## src/rtl/dm_arbiter.sv

```systemverilog
// dm_arbiter: two-master round-robin arbiter and sequencer for the single-port
// data memory. Master 0 is the pipeline MEM stage and master 1 is the
// bridge/DMA port. Locked bursts are capped at BURST_MAX consecutive grants.
// Every access is range checked. Each grant produces a registered response
// one cycle later.
//
// Optional feature: define DM_ARB_ALIGN_CHK_EN to also reject a misaligned
// word access or a misaligned halfword access. The access size codes match
// DMOp_w and DMOp_h in const.v.
module dm_arbiter #(
  parameter int          BURST_MAX  = 4,
  parameter logic [31:0] ADDR_LIMIT = 32'h0000_3000
) (
  input  logic        clk,
  input  logic        reset,
  // master 0
  input  logic        m0_req,
  input  logic        m0_lock,
  input  logic        m0_we,
  input  logic [31:0] m0_addr,
  input  logic [31:0] m0_wdata,
  input  logic [1:0]  m0_op,
  input  logic        m0_ext,
  input  logic [31:0] m0_pc,
  output logic        m0_gnt,
  output logic        m0_rvalid,
  output logic        m0_err,
  output logic [31:0] m0_rdata,
  // master 1
  input  logic        m1_req,
  input  logic        m1_lock,
  input  logic        m1_we,
  input  logic [31:0] m1_addr,
  input  logic [31:0] m1_wdata,
  input  logic [1:0]  m1_op,
  input  logic        m1_ext,
  input  logic [31:0] m1_pc,
  output logic        m1_gnt,
  output logic        m1_rvalid,
  output logic        m1_err,
  output logic [31:0] m1_rdata,
  // data memory port
  output logic        dm_we,
  output logic [31:0] dm_addr,
  output logic [31:0] dm_wd,
  output logic [1:0]  dm_op,
  output logic        dm_ext,
  output logic [31:0] dm_pc,
  input  logic [31:0] dm_rd
);

  typedef enum logic [1:0] {IDLE, OWN0, OWN1} owner_e;

  // A locked owner may take this grant only while the count is below this value.
  localparam logic [2:0] BURST_LAST = 3'(BURST_MAX - 1);

`ifdef DM_ARB_ALIGN_CHK_EN
  localparam logic [1:0] DMOP_W = 2'd0;
  localparam logic [1:0] DMOP_H = 2'd1;
`endif

  owner_e      owner_q, owner_d;
  logic        last_q, last_d;
  logic [2:0]  burst_cnt_q, burst_cnt_d;
  logic        m0_rvalid_q, m0_rvalid_d;
  logic        m0_err_q, m0_err_d;
  logic [31:0] m0_rdata_q, m0_rdata_d;
  logic        m1_rvalid_q, m1_rvalid_d;
  logic        m1_err_q, m1_err_d;
  logic [31:0] m1_rdata_q, m1_rdata_d;

  logic        win_valid;
  logic        win_id;
  logic        sel_we;
  logic [31:0] sel_addr;
  logic [31:0] sel_wdata;
  logic [1:0]  sel_op;
  logic        sel_ext;
  logic [31:0] sel_pc;
  logic        reject;

  // Winner selection: a locked owner first, then round-robin, then a lone requester.
  always_comb begin
    // NOTE: every signal driven here gets a default first, so no path can infer a latch.
    win_valid = 1'b0;
    win_id    = 1'b0;
    if (owner_q == OWN0 && m0_req && m0_lock && burst_cnt_q < BURST_LAST) begin
      win_valid = 1'b1;
      win_id    = 1'b0;
    end else if (owner_q == OWN1 && m1_req && m1_lock && burst_cnt_q < BURST_LAST) begin
      win_valid = 1'b1;
      win_id    = 1'b1;
    end else if (m0_req && m1_req) begin
      win_valid = 1'b1;
      win_id    = ~last_q;
    end else if (m0_req || m1_req) begin
      win_valid = 1'b1;
      win_id    = m1_req;
    end
  end

  // Route the winner's access to the DM port and range/alignment check it.
  always_comb begin
    sel_we    = win_id ? m1_we    : m0_we;
    sel_addr  = win_id ? m1_addr  : m0_addr;
    sel_wdata = win_id ? m1_wdata : m0_wdata;
    sel_op    = win_id ? m1_op    : m0_op;
    sel_ext   = win_id ? m1_ext   : m0_ext;
    sel_pc    = win_id ? m1_pc    : m0_pc;

    reject = (sel_addr >= ADDR_LIMIT);
`ifdef DM_ARB_ALIGN_CHK_EN
    if (sel_op == DMOP_W && sel_addr[1:0] != 2'b00) reject = 1'b1;
    if (sel_op == DMOP_H && sel_addr[0])            reject = 1'b1;
`endif

    m0_gnt  = win_valid && !win_id;
    m1_gnt  = win_valid &&  win_id;
    dm_we   = 1'b0;
    dm_addr = '0;
    dm_wd   = '0;
    dm_op   = '0;
    dm_ext  = 1'b0;
    dm_pc   = '0;
    if (win_valid) begin
      // A rejected store never writes, and reset low blocks the write.
      dm_we   = sel_we && !reject && reset;
      dm_addr = sel_addr;
      dm_wd   = sel_wdata;
      dm_op   = sel_op;
      dm_ext  = sel_ext;
      dm_pc   = sel_pc;
    end
  end

  // Next ownership, burst count and the responses returned to each master.
  always_comb begin
    owner_d     = IDLE;
    last_d      = last_q;
    burst_cnt_d = 3'd0;
    if (win_valid) begin
      owner_d = win_id ? OWN1 : OWN0;
      last_d  = win_id;
      if (owner_q == owner_d)
        burst_cnt_d = (burst_cnt_q < BURST_LAST) ? burst_cnt_q + 3'd1 : burst_cnt_q;
    end

    m0_rvalid_d = m0_gnt;
    m0_err_d    = m0_gnt && reject;
    m0_rdata_d  = (m0_gnt && !sel_we && !reject) ? dm_rd : 32'd0;
    m1_rvalid_d = m1_gnt;
    m1_err_d    = m1_gnt && reject;
    m1_rdata_d  = (m1_gnt && !sel_we && !reject) ? dm_rd : 32'd0;
  end

  // State and response registers, cleared asynchronously by reset.
  always_ff @(posedge clk or negedge reset) begin
    if (!reset) begin
      owner_q     <= IDLE;
      last_q      <= 1'b1;
      burst_cnt_q <= 3'd0;
      m0_rvalid_q <= 1'b0;
      m0_err_q    <= 1'b0;
      m0_rdata_q  <= 32'd0;
      m1_rvalid_q <= 1'b0;
      m1_err_q    <= 1'b0;
      m1_rdata_q  <= 32'd0;
    end else begin
      // NOTE: non-blocking assignments, so every flop samples pre-edge values.
      owner_q     <= owner_d;
      last_q      <= last_d;
      burst_cnt_q <= burst_cnt_d;
      m0_rvalid_q <= m0_rvalid_d;
      m0_err_q    <= m0_err_d;
      m0_rdata_q  <= m0_rdata_d;
      m1_rvalid_q <= m1_rvalid_d;
      m1_err_q    <= m1_err_d;
      m1_rdata_q  <= m1_rdata_d;
    end
  end

  assign m0_rvalid = m0_rvalid_q;
  assign m0_err    = m0_err_q;
  assign m0_rdata  = m0_rdata_q;
  assign m1_rvalid = m1_rvalid_q;
  assign m1_err    = m1_err_q;
  assign m1_rdata  = m1_rdata_q;

endmodule
```

## config.mk

```make
export PLATFORM = asap7
export DESIGN_NAME = dm_arbiter
export DESIGN_NICKNAME = d
export VERILOG_FILES = /design/src/rtl/dm_arbiter.sv
export SDC_FILE = /design/constraint.sdc
export NUM_CORES = 1
export LEC_CHECK = 0
export ABC_AREA = 1
export CORE_MARGIN = 1
export CORE_UTILIZATION = 45
export CORNER = TC
export DETAILED_ROUTE_END_ITERATION = 12
export DONT_BUFFER_PORTS = 1
export GPL_TIMING_DRIVEN = 0
export HOLD_SLACK_MARGIN = 8.0
export SETUP_SLACK_MARGIN = 10.0
export SKIP_LAST_GASP = 1
export SLEW_MARGIN = 10
export SYNTH_ARGS = -nofsm -noshare
export SYNTH_HDL_FRONTEND = slang
export SYNTH_SLANG_ARGS = --single-unit
```

## constraint.sdc

```tcl
# times in ps, capacitances in fF
create_clock -name clk -period 660 [get_ports clk]
set_input_delay 132 -clock clk [delete_from_list [all_inputs] [get_ports clk]]
set_output_delay 132 -clock clk [all_outputs]
set_load 2 [all_outputs]
```

==> summary.txt, run 1 <==
Setup path
  – Max incr delay on CP: about 71 ps
  – Buf/Inv on CP: 4
  – CP max-delay cell: DFFASRHQNx1
  – Crit Path Class: reg2out
  – Crit Path Max Fanout: 10
  – WP data arrival: around 480 ps
  – Cell Chain, Critical Path: OAI21x1 > INVx1 > AOI21x1 > BUFx4f > OAI21x1 > NAND2x1 > NOR2x1 > NAND2x1 > NOR2x1 > NAND3x1 > BUFx6f > BUFx12f > NOR2x2
  – Setup crit start kind: flop
  – CP delay by family, top: buffers and inverters
  – Critical Path RT: 528 ps
  – Nature of the critical path endpoint: output port

Die
  – Vert. Die Dim: around 15 µm
  – Starting Density: between 40% and 50%
  – Die Area: 217 µm²
  – Top-level port count: 408
  – Chip width: approximately 15 µm
  – Core ar.: between 150 and 200 µm²
  – Row Count: 46

Power and ir drop
  – Maximum vdd drop: roughly 0.75 mV
  – Pwr Density: between 3000 and 4000 nW/µm²
  – P_leak: around 0.044 µW

Synth
  – Register area share after synthesis: between 30 and 40%
  – YS warnings: 1
  – Yosys top cell area share: a little under two fifths
  – Complex-gate fraction of the synthesized area: roughly 18%
  – Post-synthesis cell type count: 26
  – Largest family of logic cells by synthesized area: simple AND/OR/NAND/NOR gates
  – Post-synthesis simple-gate area fraction: 30.9%
  – #FFs+latches synth: 72
  – Mapped Area: ~73 µm²
  – XOR/XNOR Fraction of Synth Area: less than 1%
  – Mean Syn Cell Area: about 0.14 µm²
  – Leading area contributor after synthesis: DFFASRHQNx1
  – Top post-synthesis cells by area: DFFASRHQNx1 (37%), AO32x1 (13%), NOR3x2 (12%)
  – Adder-cell share of the synthesized area: 0%
  – Syn Inst Count: 505

Clock tree
  – Post-cts resize count: 0
  – Latest clock arrival within the worst-skew pair: between 60 and 70 ps
  – Root Buffer: BUFx4
  – Clk pin slew, worst setup/hold paths: between 20 and 25 ps
  – Post-CTS setup buffers: 0
  – Clock Tree Buf Depth: 2
  – H-tree depth: 3
  – TritonCTS clock tree: built
  – # hold bufs at CTS: 0
  – Clock sink count: between 70 and 80
  – CTS buffer count: 9

Placed design
  – Post-DP HPWL: between 2000 and 2500 µm
  – DP Area: about 79 µm²
  – I/O Buffers: 0
  – Pre-CTS setup slack: 73.6 ps
  – Placer Congestion: roughly 0.76

Min path
  – Hold Path Class: in2async

Drt
  – Drt pass-1 iters: 4
  – Post-detailed-route count of antenna-violating nets: 0
  – WL per Instance: around 4.0 µm
  – Iter 0 DRT Violations: approximately 180
  – Vias per cell: a little over 8
  – DR vias: between 5,000 and 6,000
  – Residual DRC count: 0
  – Routed WL: roughly 2700 µm

GRT
  – Largest net degree at the start of global routing: 74
  – First-pass GRT wire length: roughly 3600 µm
  – Total gr overflow: 0
  – Vias in the first global route: approximately 5,300
  – Overall routing resource usage: between 10% and 20%

STA
  – Pins Over Slew Limit: 0
  – Slew margin rel.: about three fifths
  – Post-route setup TNS: 0 ps
  – Max Fclk: roughly 1.6 GHz
  – Minimum clock period: around 600 ps
  – Clock Skew: 3.94 ps
  – # setup viols final: 0
  – Slew @ Worst Pin: around 120 ps
  – RSZ-0062 raised after global routing: false
  – Setup ws final: between 40 and 50 ps
  – Tcrit/Tclk final: 92.9%
  – Hold Vio Cnt, Final: 0

Cells and area
  – Nets@finish: around 830
  – Most frequent cells in the layout: INVx1 (117), AO32x1 (79), DFFASRHQNx1 (72), TIEHIx1 (72), BUFx2 (41)
  – N_diodes: 0
  – Fillers: ~860
  – Synth-to-Final Area Change: 10.5%
  – Share of cells above drive strength 1: 20.1%
  – Most common cell after layout, fill and taps aside: INVx1
  – Utilization after layout: 51.3%
  – Finished Cell Area: just over 80 µm²

Outcome
  – Status: finished, final reports clean

Flow run
  – Max Cap Viol: 0
## cells in the mapped netlist, drive strengths merged
| cell | number |
|---|---|
| AND2 | 16 |
| NAND2 | 25 |
| NOR2 | 24 |
| AOI21 | 3 |
| AO21 | 2 |
| AND3 | 1 |
| TIEHI | 1 |
| NAND3 | 14 |
| OA21 | 1 |
| AO32 | 79 |
| OR3 | 2 |
| NOR3 | 65 |
| XOR2 | 1 |
| OAI21 | 29 |
| INV | 121 |
| BUF | 49 |
| DFFASRHQN | 72 |
## worst paths after layout
path,start,endpoint,slack (ps),cells past startpoint
worst min register to register,burst_cnt_q[1],burst_cnt_q[1],62,1
min in group clk,burst_cnt_q[1],burst_cnt_q[1],62,1
worst max-delay path,burst_cnt_q[1],dm_we,47,13
max in group asynchronous,reset,last_q,585,0
worst max register to register,burst_cnt_q[1],m1_rdata[28],228,13
worst min-delay path,reset,m1_rdata[8],43,0
## per-layer routing
metal  GRT usage (%)  up-vias  wire [µm]  part of all wire (%)
M1                 -     1768          -                     -
M2              25.7     2822        710                    26
M3              26.2      749       1120                    41
M4              9.15      273        460                    17
M5              13.2        4        436                    16
M6                 0        4          0                     0
M7                 0        -          5                  0.18
## worst reg2reg max path, stage delays in order (launching register included)
cell and delay, ps:
DFFASRHQNx1 71, OAI21x1 31, INVx1 26, AOI21x1 53, BUFx4f 44, OAI21x1 16, NAND2x1 19, NOR2x1 15
NAND2x1 14, NOR2x1 15, NAND3x1 30, BUFx6f 36, BUFx12f 29, NOR3x2 23
## registers in the layout, indices dropped and copies added (netlist names)
signal	cells
m1_rdata	32
m1_err	1
burst_cnt_q	3
m1_rvalid	1
owner_q	1
m0_rdata	32
last_q	1
m0_err	1
## report_power, final
group	switching [µW]	internal, µW
logic	68.9	28.9
registers	1.19	73.4
clock network	43.2	50.7
total	113	153
## metrics by stage
| stage | hold WS, ps | power [µW] | std cells |
|---|---|---|---|
| after floorplan | 59.5 | 162 | 576 |
| after global placement | 61.5 | 173 | 668 |
| after detailed placement | 62.8 | 174 | 668 |
| after CTS | 42.0 | 266 | 684 |
| after global routing | 39.9 | 274 | 684 |
| final | 43.0 | 266 | 684 |
## cell families after synthesis
family / after synthesis
xor+xnor: 1
compound gates: 114
simple gates: 147
buf+inv: 170
other cells: 1
flops: 72
## cell type report
cell class                 instances  area, µm²  area share (%)
tie                               72       3.15            3.90
sequential                        72       27.3            33.8
clock buffer                      15       1.82            2.26
buffer                            49       4.42            5.47
multi-input combinational        262       36.0            44.5
inverter                         121       5.37            6.64
clock inverter                     1     0.0729          0.0902
tap                               92       2.68            3.32
No activity file was read; power rests on OpenSTA's default activity.
==> inputs of run 2 (changes only) <==
--- a/config.mk
+++ b/config.mk
@@ -5,7 +5,6 @@
 export SDC_FILE = /design/constraint.sdc
 export NUM_CORES = 1
 export LEC_CHECK = 0
-export ABC_AREA = 1
 export CORE_MARGIN = 1
 export CORE_UTILIZATION = 45
 export CORNER = TC
==> run 2 against run 1 <==
Compared with the run above: final cell count is 19% higher; global-route usage is 1.8 points lower; register-to-register slack improved by 21 ps; largest power group unchanged.
==> summary.txt, run 2 <==
Outcome
  – Status: finished, final reports clean

Setup path
  – Buf/Inv on CP: 5
  – Cell Chain, Critical Path: OA21x2 > AND5x2 > OA21x2 > BUFx6f > INVx3 > BUFx2 > BUFx2 > BUFx2 > AO21x1
  – Crit path depth: 9
  – Crit Path Class: reg2out
  – Most common cell on crit path: BUFx2
  – Crit Path Max Fanout: 11
  – CP delay by family, top: buffers and inverters
  – Critical Path RT: about 530 ps
  – Nature of the critical path endpoint: output port
  – WP data arrival: around 450 ps
  – CP max-delay cell: DFFASRHQNx1
  – Worst r2r path cells: 9
  – Max incr delay on CP: roughly 79 ps
  – Setup crit start kind: flop

Drt
  – Residual DRC count: 0
  – Drt pass-1 iters: 4
  – WL per Instance: between 3 and 4 µm
  – Vias per cell: around 8.4
  – Post-detailed-route count of antenna-violating nets: 0
  – Routed WL: about 2600 µm
  – Iter 0 DRT Violations: 150
  – DR vias: between 6,000 and 7,000

Placed design
  – Placer Congestion: around 0.71
  – Placed instance count: between 700 and 800
  – Post-DP HPWL: roughly 2200 µm
  – DP Area: around 86 µm²
  – I/O Buffers: 0

Die
  – Die Area: around 230 µm²
  – Vert. Die Dim: around 15 µm
  – Top-level port count: approximately 410
  – Starting Density: between 40% and 50%
  – Core ar.: around 180 µm²
  – Row Count: between 40 and 50
  – Chip width: 15.3 µm

Synth
  – Synth cell count leaders: AND3x1 (157), AO21x1 (81), INVx1 (74)
  – Top post-synthesis cells by area: DFFASRHQNx1 (34%), AND3x1 (17%), AO21x1 (8.9%)
  – Most common cell in the synthesized netlist: AND3x1
  – Yosys top cell area share: about a third
  – Post-synthesis cell type count: 33
  – Prevailing post-synth register cell: DFFASRHQNx1
  – #FFs+latches synth: between 70 and 80
  – Mean Syn Cell Area: around 0.13 µm²
  – YS warnings: 1
  – Syn Inst Count: around 630
  – Share of flip-flops with an asynchronous set or reset: 100%
  – Register area share after synthesis: 34.2%
  – Mapped Area: between 70 and 80 µm²
  – Leading area contributor after synthesis: DFFASRHQNx1

STA
  – Tcrit/Tclk final: 87.9%
  – Slew @ Worst Pin: between 60 and 70 ps
  – Hold Vio Cnt, Final: 0
  – Post-route setup TNS: 0 ps
  – Slew margin rel.: between 70% and 80%
  – Minimum clock period: just under 600 ps
  – Max Fclk: between 1.5 and 2 GHz
  – Pins Over Slew Limit: 0
  – RSZ-0062 raised after global routing: false
  – Hold slack: just over 40 ps
  – # setup viols final: 0
  – Clock Skew: 4.69 ps

Power and ir drop
  – Maximum vdd drop: 0.721 mV
  – Pwr Density: approximately 3200 nW/µm²
  – P_leak: about 0.06 µW

Cells and area
  – N_diodes: 0
  – Nets@finish: approximately 950
  – Most frequent cells in the layout: AND3x1 (157), AO21x1 (81), INVx1 (74)
  – Finished Cell Area: approximately 90 µm²
  – Multi-input logic area: roughly 43 µm²
  – Share of cells above drive strength 1: approximately a quarter
  – Synth-to-Final Area Change: 9.59%
  – Fillers: 984
  – Non-Filler Instances: approximately 810
  – Most common cell after layout, fill and taps aside: AND3x1
  – Reg area: between 20 and 30 µm²

Clock tree
  – Root Buffer: BUFx4
  – CTS buffer count: 9
  – Clk pin slew, worst setup/hold paths: 24 ps
  – TritonCTS clock tree: built
  – Post-CTS setup buffers: 0
  – Post-cts resize count: 0
  – # hold bufs at CTS: 0
  – Clock sink count: 72
  – H-tree depth: 3
  – Latest clock arrival within the worst-skew pair: ~63 ps
  – Clock Tree Buf Depth: 2

GRT
  – Vias in the first global route: 6,420
  – M3 GRT Util: about a quarter
  – Global routing usage on M4: 10.0%
  – Total gr overflow: 0
  – Busiest grt layer: M3
  – First-pass GRT wire length: 3670 µm
  – Largest net degree at the start of global routing: 74
  – Overall routing resource usage: 13.0%
  – M2 usage: roughly 22%

Flow run
  – Max Cap Viol: 0

Min path
  – Hold Path Class: in2async
## run 2: logic make-up after synthesis
| group | count (synthesis) | synth area share (%) |
|---|---|---|
| and+or+nand+nor | 252 | 30.8 |
| AOI/OAI and AO/OA | 152 | 22.6 |
| DFF | 72 | 34.2 |
| buffers and inverters | 152 | 12.4 |
| other | 1 | 0.0548 |
## run 2: final cells by class
class                      count  area share [%]
clock inverter                 4           0.367
inverter                      77            3.95
tap                           98            3.27
clock buffer                  12            1.57
sequential                    72            31.2
multi-input combinational    404            48.7
tie                           72            3.60
buffer                        75            7.35
## run 2: path summary, 6_finish.rpt
path | startpoint | endpoint | slack (ps)
max | burst_cnt_q[0] | dm_addr[7] | 80
min | reset | m0_rdata[27] | 41
max reg2reg | burst_cnt_q[0] | m0_rdata[17] | 249
min reg2reg | last_q | last_q | 63
max in group asynchronous | reset | last_q | 587
min in group clk | last_q | last_q | 63
## run 2: where the power goes
| group | switching [µW] | leakage (µW) | internal, µW |
|---|---|---|---|
| Combinational | 69.3 | 0.0468 | 48.0 |
| Clock | 46.7 | 0.00205 | 40.1 |
| Sequential | 1.87 | 0.0103 | 73.4 |
| Total | 118 | 0.0591 | 162 |
## run 2: routing by layer
layer / wire length [µm] / vias to the layer above
M7: 0 / -
M3: 1110 / 768
M5: 326 / 0
M6: 0 / 0
M1: - / 2372
M2: 744 / 3392
M4: 469 / 273
## run 2: metrics by stage
stage	worst slack, ps	power [µW]	utilization, %
finish	79.8	279	49.8
global placement	111	193	48.8
CTS	77.6	280	49.8
detailed placement	110	194	48.8
floorplan	147	181	-
global route	60.3	289	49.8
==> inputs of run 3 (changes only) <==
--- a/config.mk
+++ b/config.mk
@@ -5,7 +5,7 @@
 export SDC_FILE = /design/constraint.sdc
 export NUM_CORES = 1
 export LEC_CHECK = 0
-export CORE_MARGIN = 1
+export CORE_MARGIN = 2
 export CORE_UTILIZATION = 45
 export CORNER = TC
 export DETAILED_ROUTE_END_ITERATION = 12
==> run 3 against run 2 <==
Compared with the run above: die area up 28%; non-clock buffer count unchanged; power rose by 1.2%; hold slack got worse by 0.94 ps; setup slack improved by 0.36 ps; clock-buffer cell count is 1 lower; final area barely moved; clock power rose by 3.3%; sequential cell count is the same; combinational power hardly changed; critical path depth is the same; sequential share of layout area barely moved.
==> summary.txt, run 3 (synthesis results as in run 2) <==
Outcome
  – Status: finished, final reports clean

Drt
  – DR vias: 6,823
  – Drt pass-1 iters: 4
  – Iter 0 DRT Violations: just under 200
  – Vias per cell: approximately 8.4
  – Routed WL: between 2000 and 3000 µm
  – Residual DRC count: 0
  – WL per Instance: ~3.6 µm
  – Post-detailed-route count of antenna-violating nets: 0

Setup path
  – Nature of the critical path endpoint: output port
  – WP data arrival: between 400 and 500 ps
  – Crit Path Max Fanout: 11
  – Worst r2r path cells: 9
  – Setup crit start kind: flop
  – Crit Path Class: reg2out
  – Critical Path RT: approximately 530 ps

GRT
  – Largest net degree at the start of global routing: 74
  – Vias in the first global route: roughly 6,300
  – First-pass GRT wire length: ~4100 µm
  – Total gr overflow: 0
  – Overall routing resource usage: around 11%

Cells and area
  – Most common cell after layout, fill and taps aside: AND3x1
  – N_diodes: 0
  – Fillers: ~940
  – Share of cells above drive strength 1: between 20% and 30%
  – Reg area: between 20 and 30 µm²
  – Synth-to-Final Area Change: 9.61%
  – Multi-input logic area: 42.6 µm²
  – Nets@finish: approximately 950
  – Most frequent cells in the layout: AND3x1 (157), AO21x1 (81), INVx1 (74)

Clock tree
  – Clock sink count: approximately 70
  – TritonCTS clock tree: built
  – Clock Tree Buf Depth: 2
  – Root Buffer: BUFx4
  – CTS buffer count: 9
  – Latest clock arrival within the worst-skew pair: about 64 ps
  – Post-CTS setup buffers: 0
  – Post-cts resize count: 0
  – H-tree depth: 3
  – # hold bufs at CTS: 0
  – Clk pin slew, worst setup/hold paths: roughly 25 ps

STA
  – RSZ-0062 raised after global routing: false
  – Clock Skew: approximately 4.1 ps
  – Pins Over Slew Limit: 0
  – Tcrit/Tclk final: 87.9%
  – Max Fclk: between 1.5 and 2 GHz
  – Slew @ Worst Pin: 162 ps
  – Minimum clock period: slightly below 600 ps
  – Hold Vio Cnt, Final: 0
  – Hold slack: slightly above 40 ps
  – Slew margin rel.: slightly below 50%
  – # setup viols final: 0
  – Post-route setup TNS: 0 ps

Die
  – Chip width: around 17 µm
  – Vert. Die Dim: between 15 and 20 µm
  – Top-level port count: approximately 410
  – Row Count: between 40 and 50
  – Starting Density: 46.5%
  – Die Area: roughly 300 µm²
  – Core ar.: about 170 µm²

Placed design
  – I/O Buffers: 0
  – Placer Congestion: slightly below 0.7
  – Post-DP HPWL: 2550 µm

Power and ir drop
  – Maximum vdd drop: approximately 0.91 mV
  – P_leak: slightly below 0.06 µW
  – Pwr Density: roughly 3200 nW/µm²

Flow run
  – Max Cap Viol: 0

Min path
  – Hold Path Class: in2async
## run 3: cell types whose count changed in the layout (fill, tap and decap cells not counted), sizes merged
cell / previous run / this run
BUF: 87 / 86
INV: 81 / 82
## run 3: power by group
part           switching [µW]  internal [µW]  total [µW]
clock network            49.8           39.9        89.7
registers                1.90           73.4        75.3
logic                    69.7           48.0         118
total                     121            161         283
## run 3: path summary, 6_finish.rpt
path	startpoint	to	slack, ps
max	owner_q[0]	dm_addr[3]	80
min	reset	m0_rdata[29]	41
max reg2reg	burst_cnt_q[0]	m0_rdata[29]	252
min reg2reg	last_q	last_q	64
max in group asynchronous	reset	last_q	527
min in group clk	last_q	last_q	64
## run 3: final cells by class
class	count	area share (%)
Multi-Input combinational cell	404	48.7
Sequential cell	72	31.2
Buffer	75	7.35
Inverter	77	3.95
Tie cell	72	3.60
Tap cell	96	3.20
Clock buffer	11	1.48
Clock inverter	5	0.534
## run 3: worst max-delay path, cell delays in order (launching register included)
cell	delay (ps)
DFFASRHQNx1	77
INVx2	27
OR4x1	50
OA21x2	25
BUFx6f	21
INVx3	18
BUFx2	38
BUFx2	41
BUFx2	44
AO21x1	37
## run 3: routing by layer
metal	wire length, µm	global-route usage [%]	part of all wire (%)
M7	0	0	0
M6	7	0.285	0.24
M5	441	9.71	15
M4	541	9.67	18
M3	1190	19.6	40
M2	783	17.3	26
## run 3: metrics by stage
stage                     cells  worst slack, ps  cell area [µm²]  power [µW]  utilization (%)
after floorplan             700              147             82.9         181                -
after global placement      796              112             85.7         195             50.0
after detailed placement    796              111             85.7         195             50.0
after CTS                   812             76.2             87.5         284             51.0
after global routing        812             56.4             87.5         293             51.0
final                       812             80.2             87.5         283             51.0
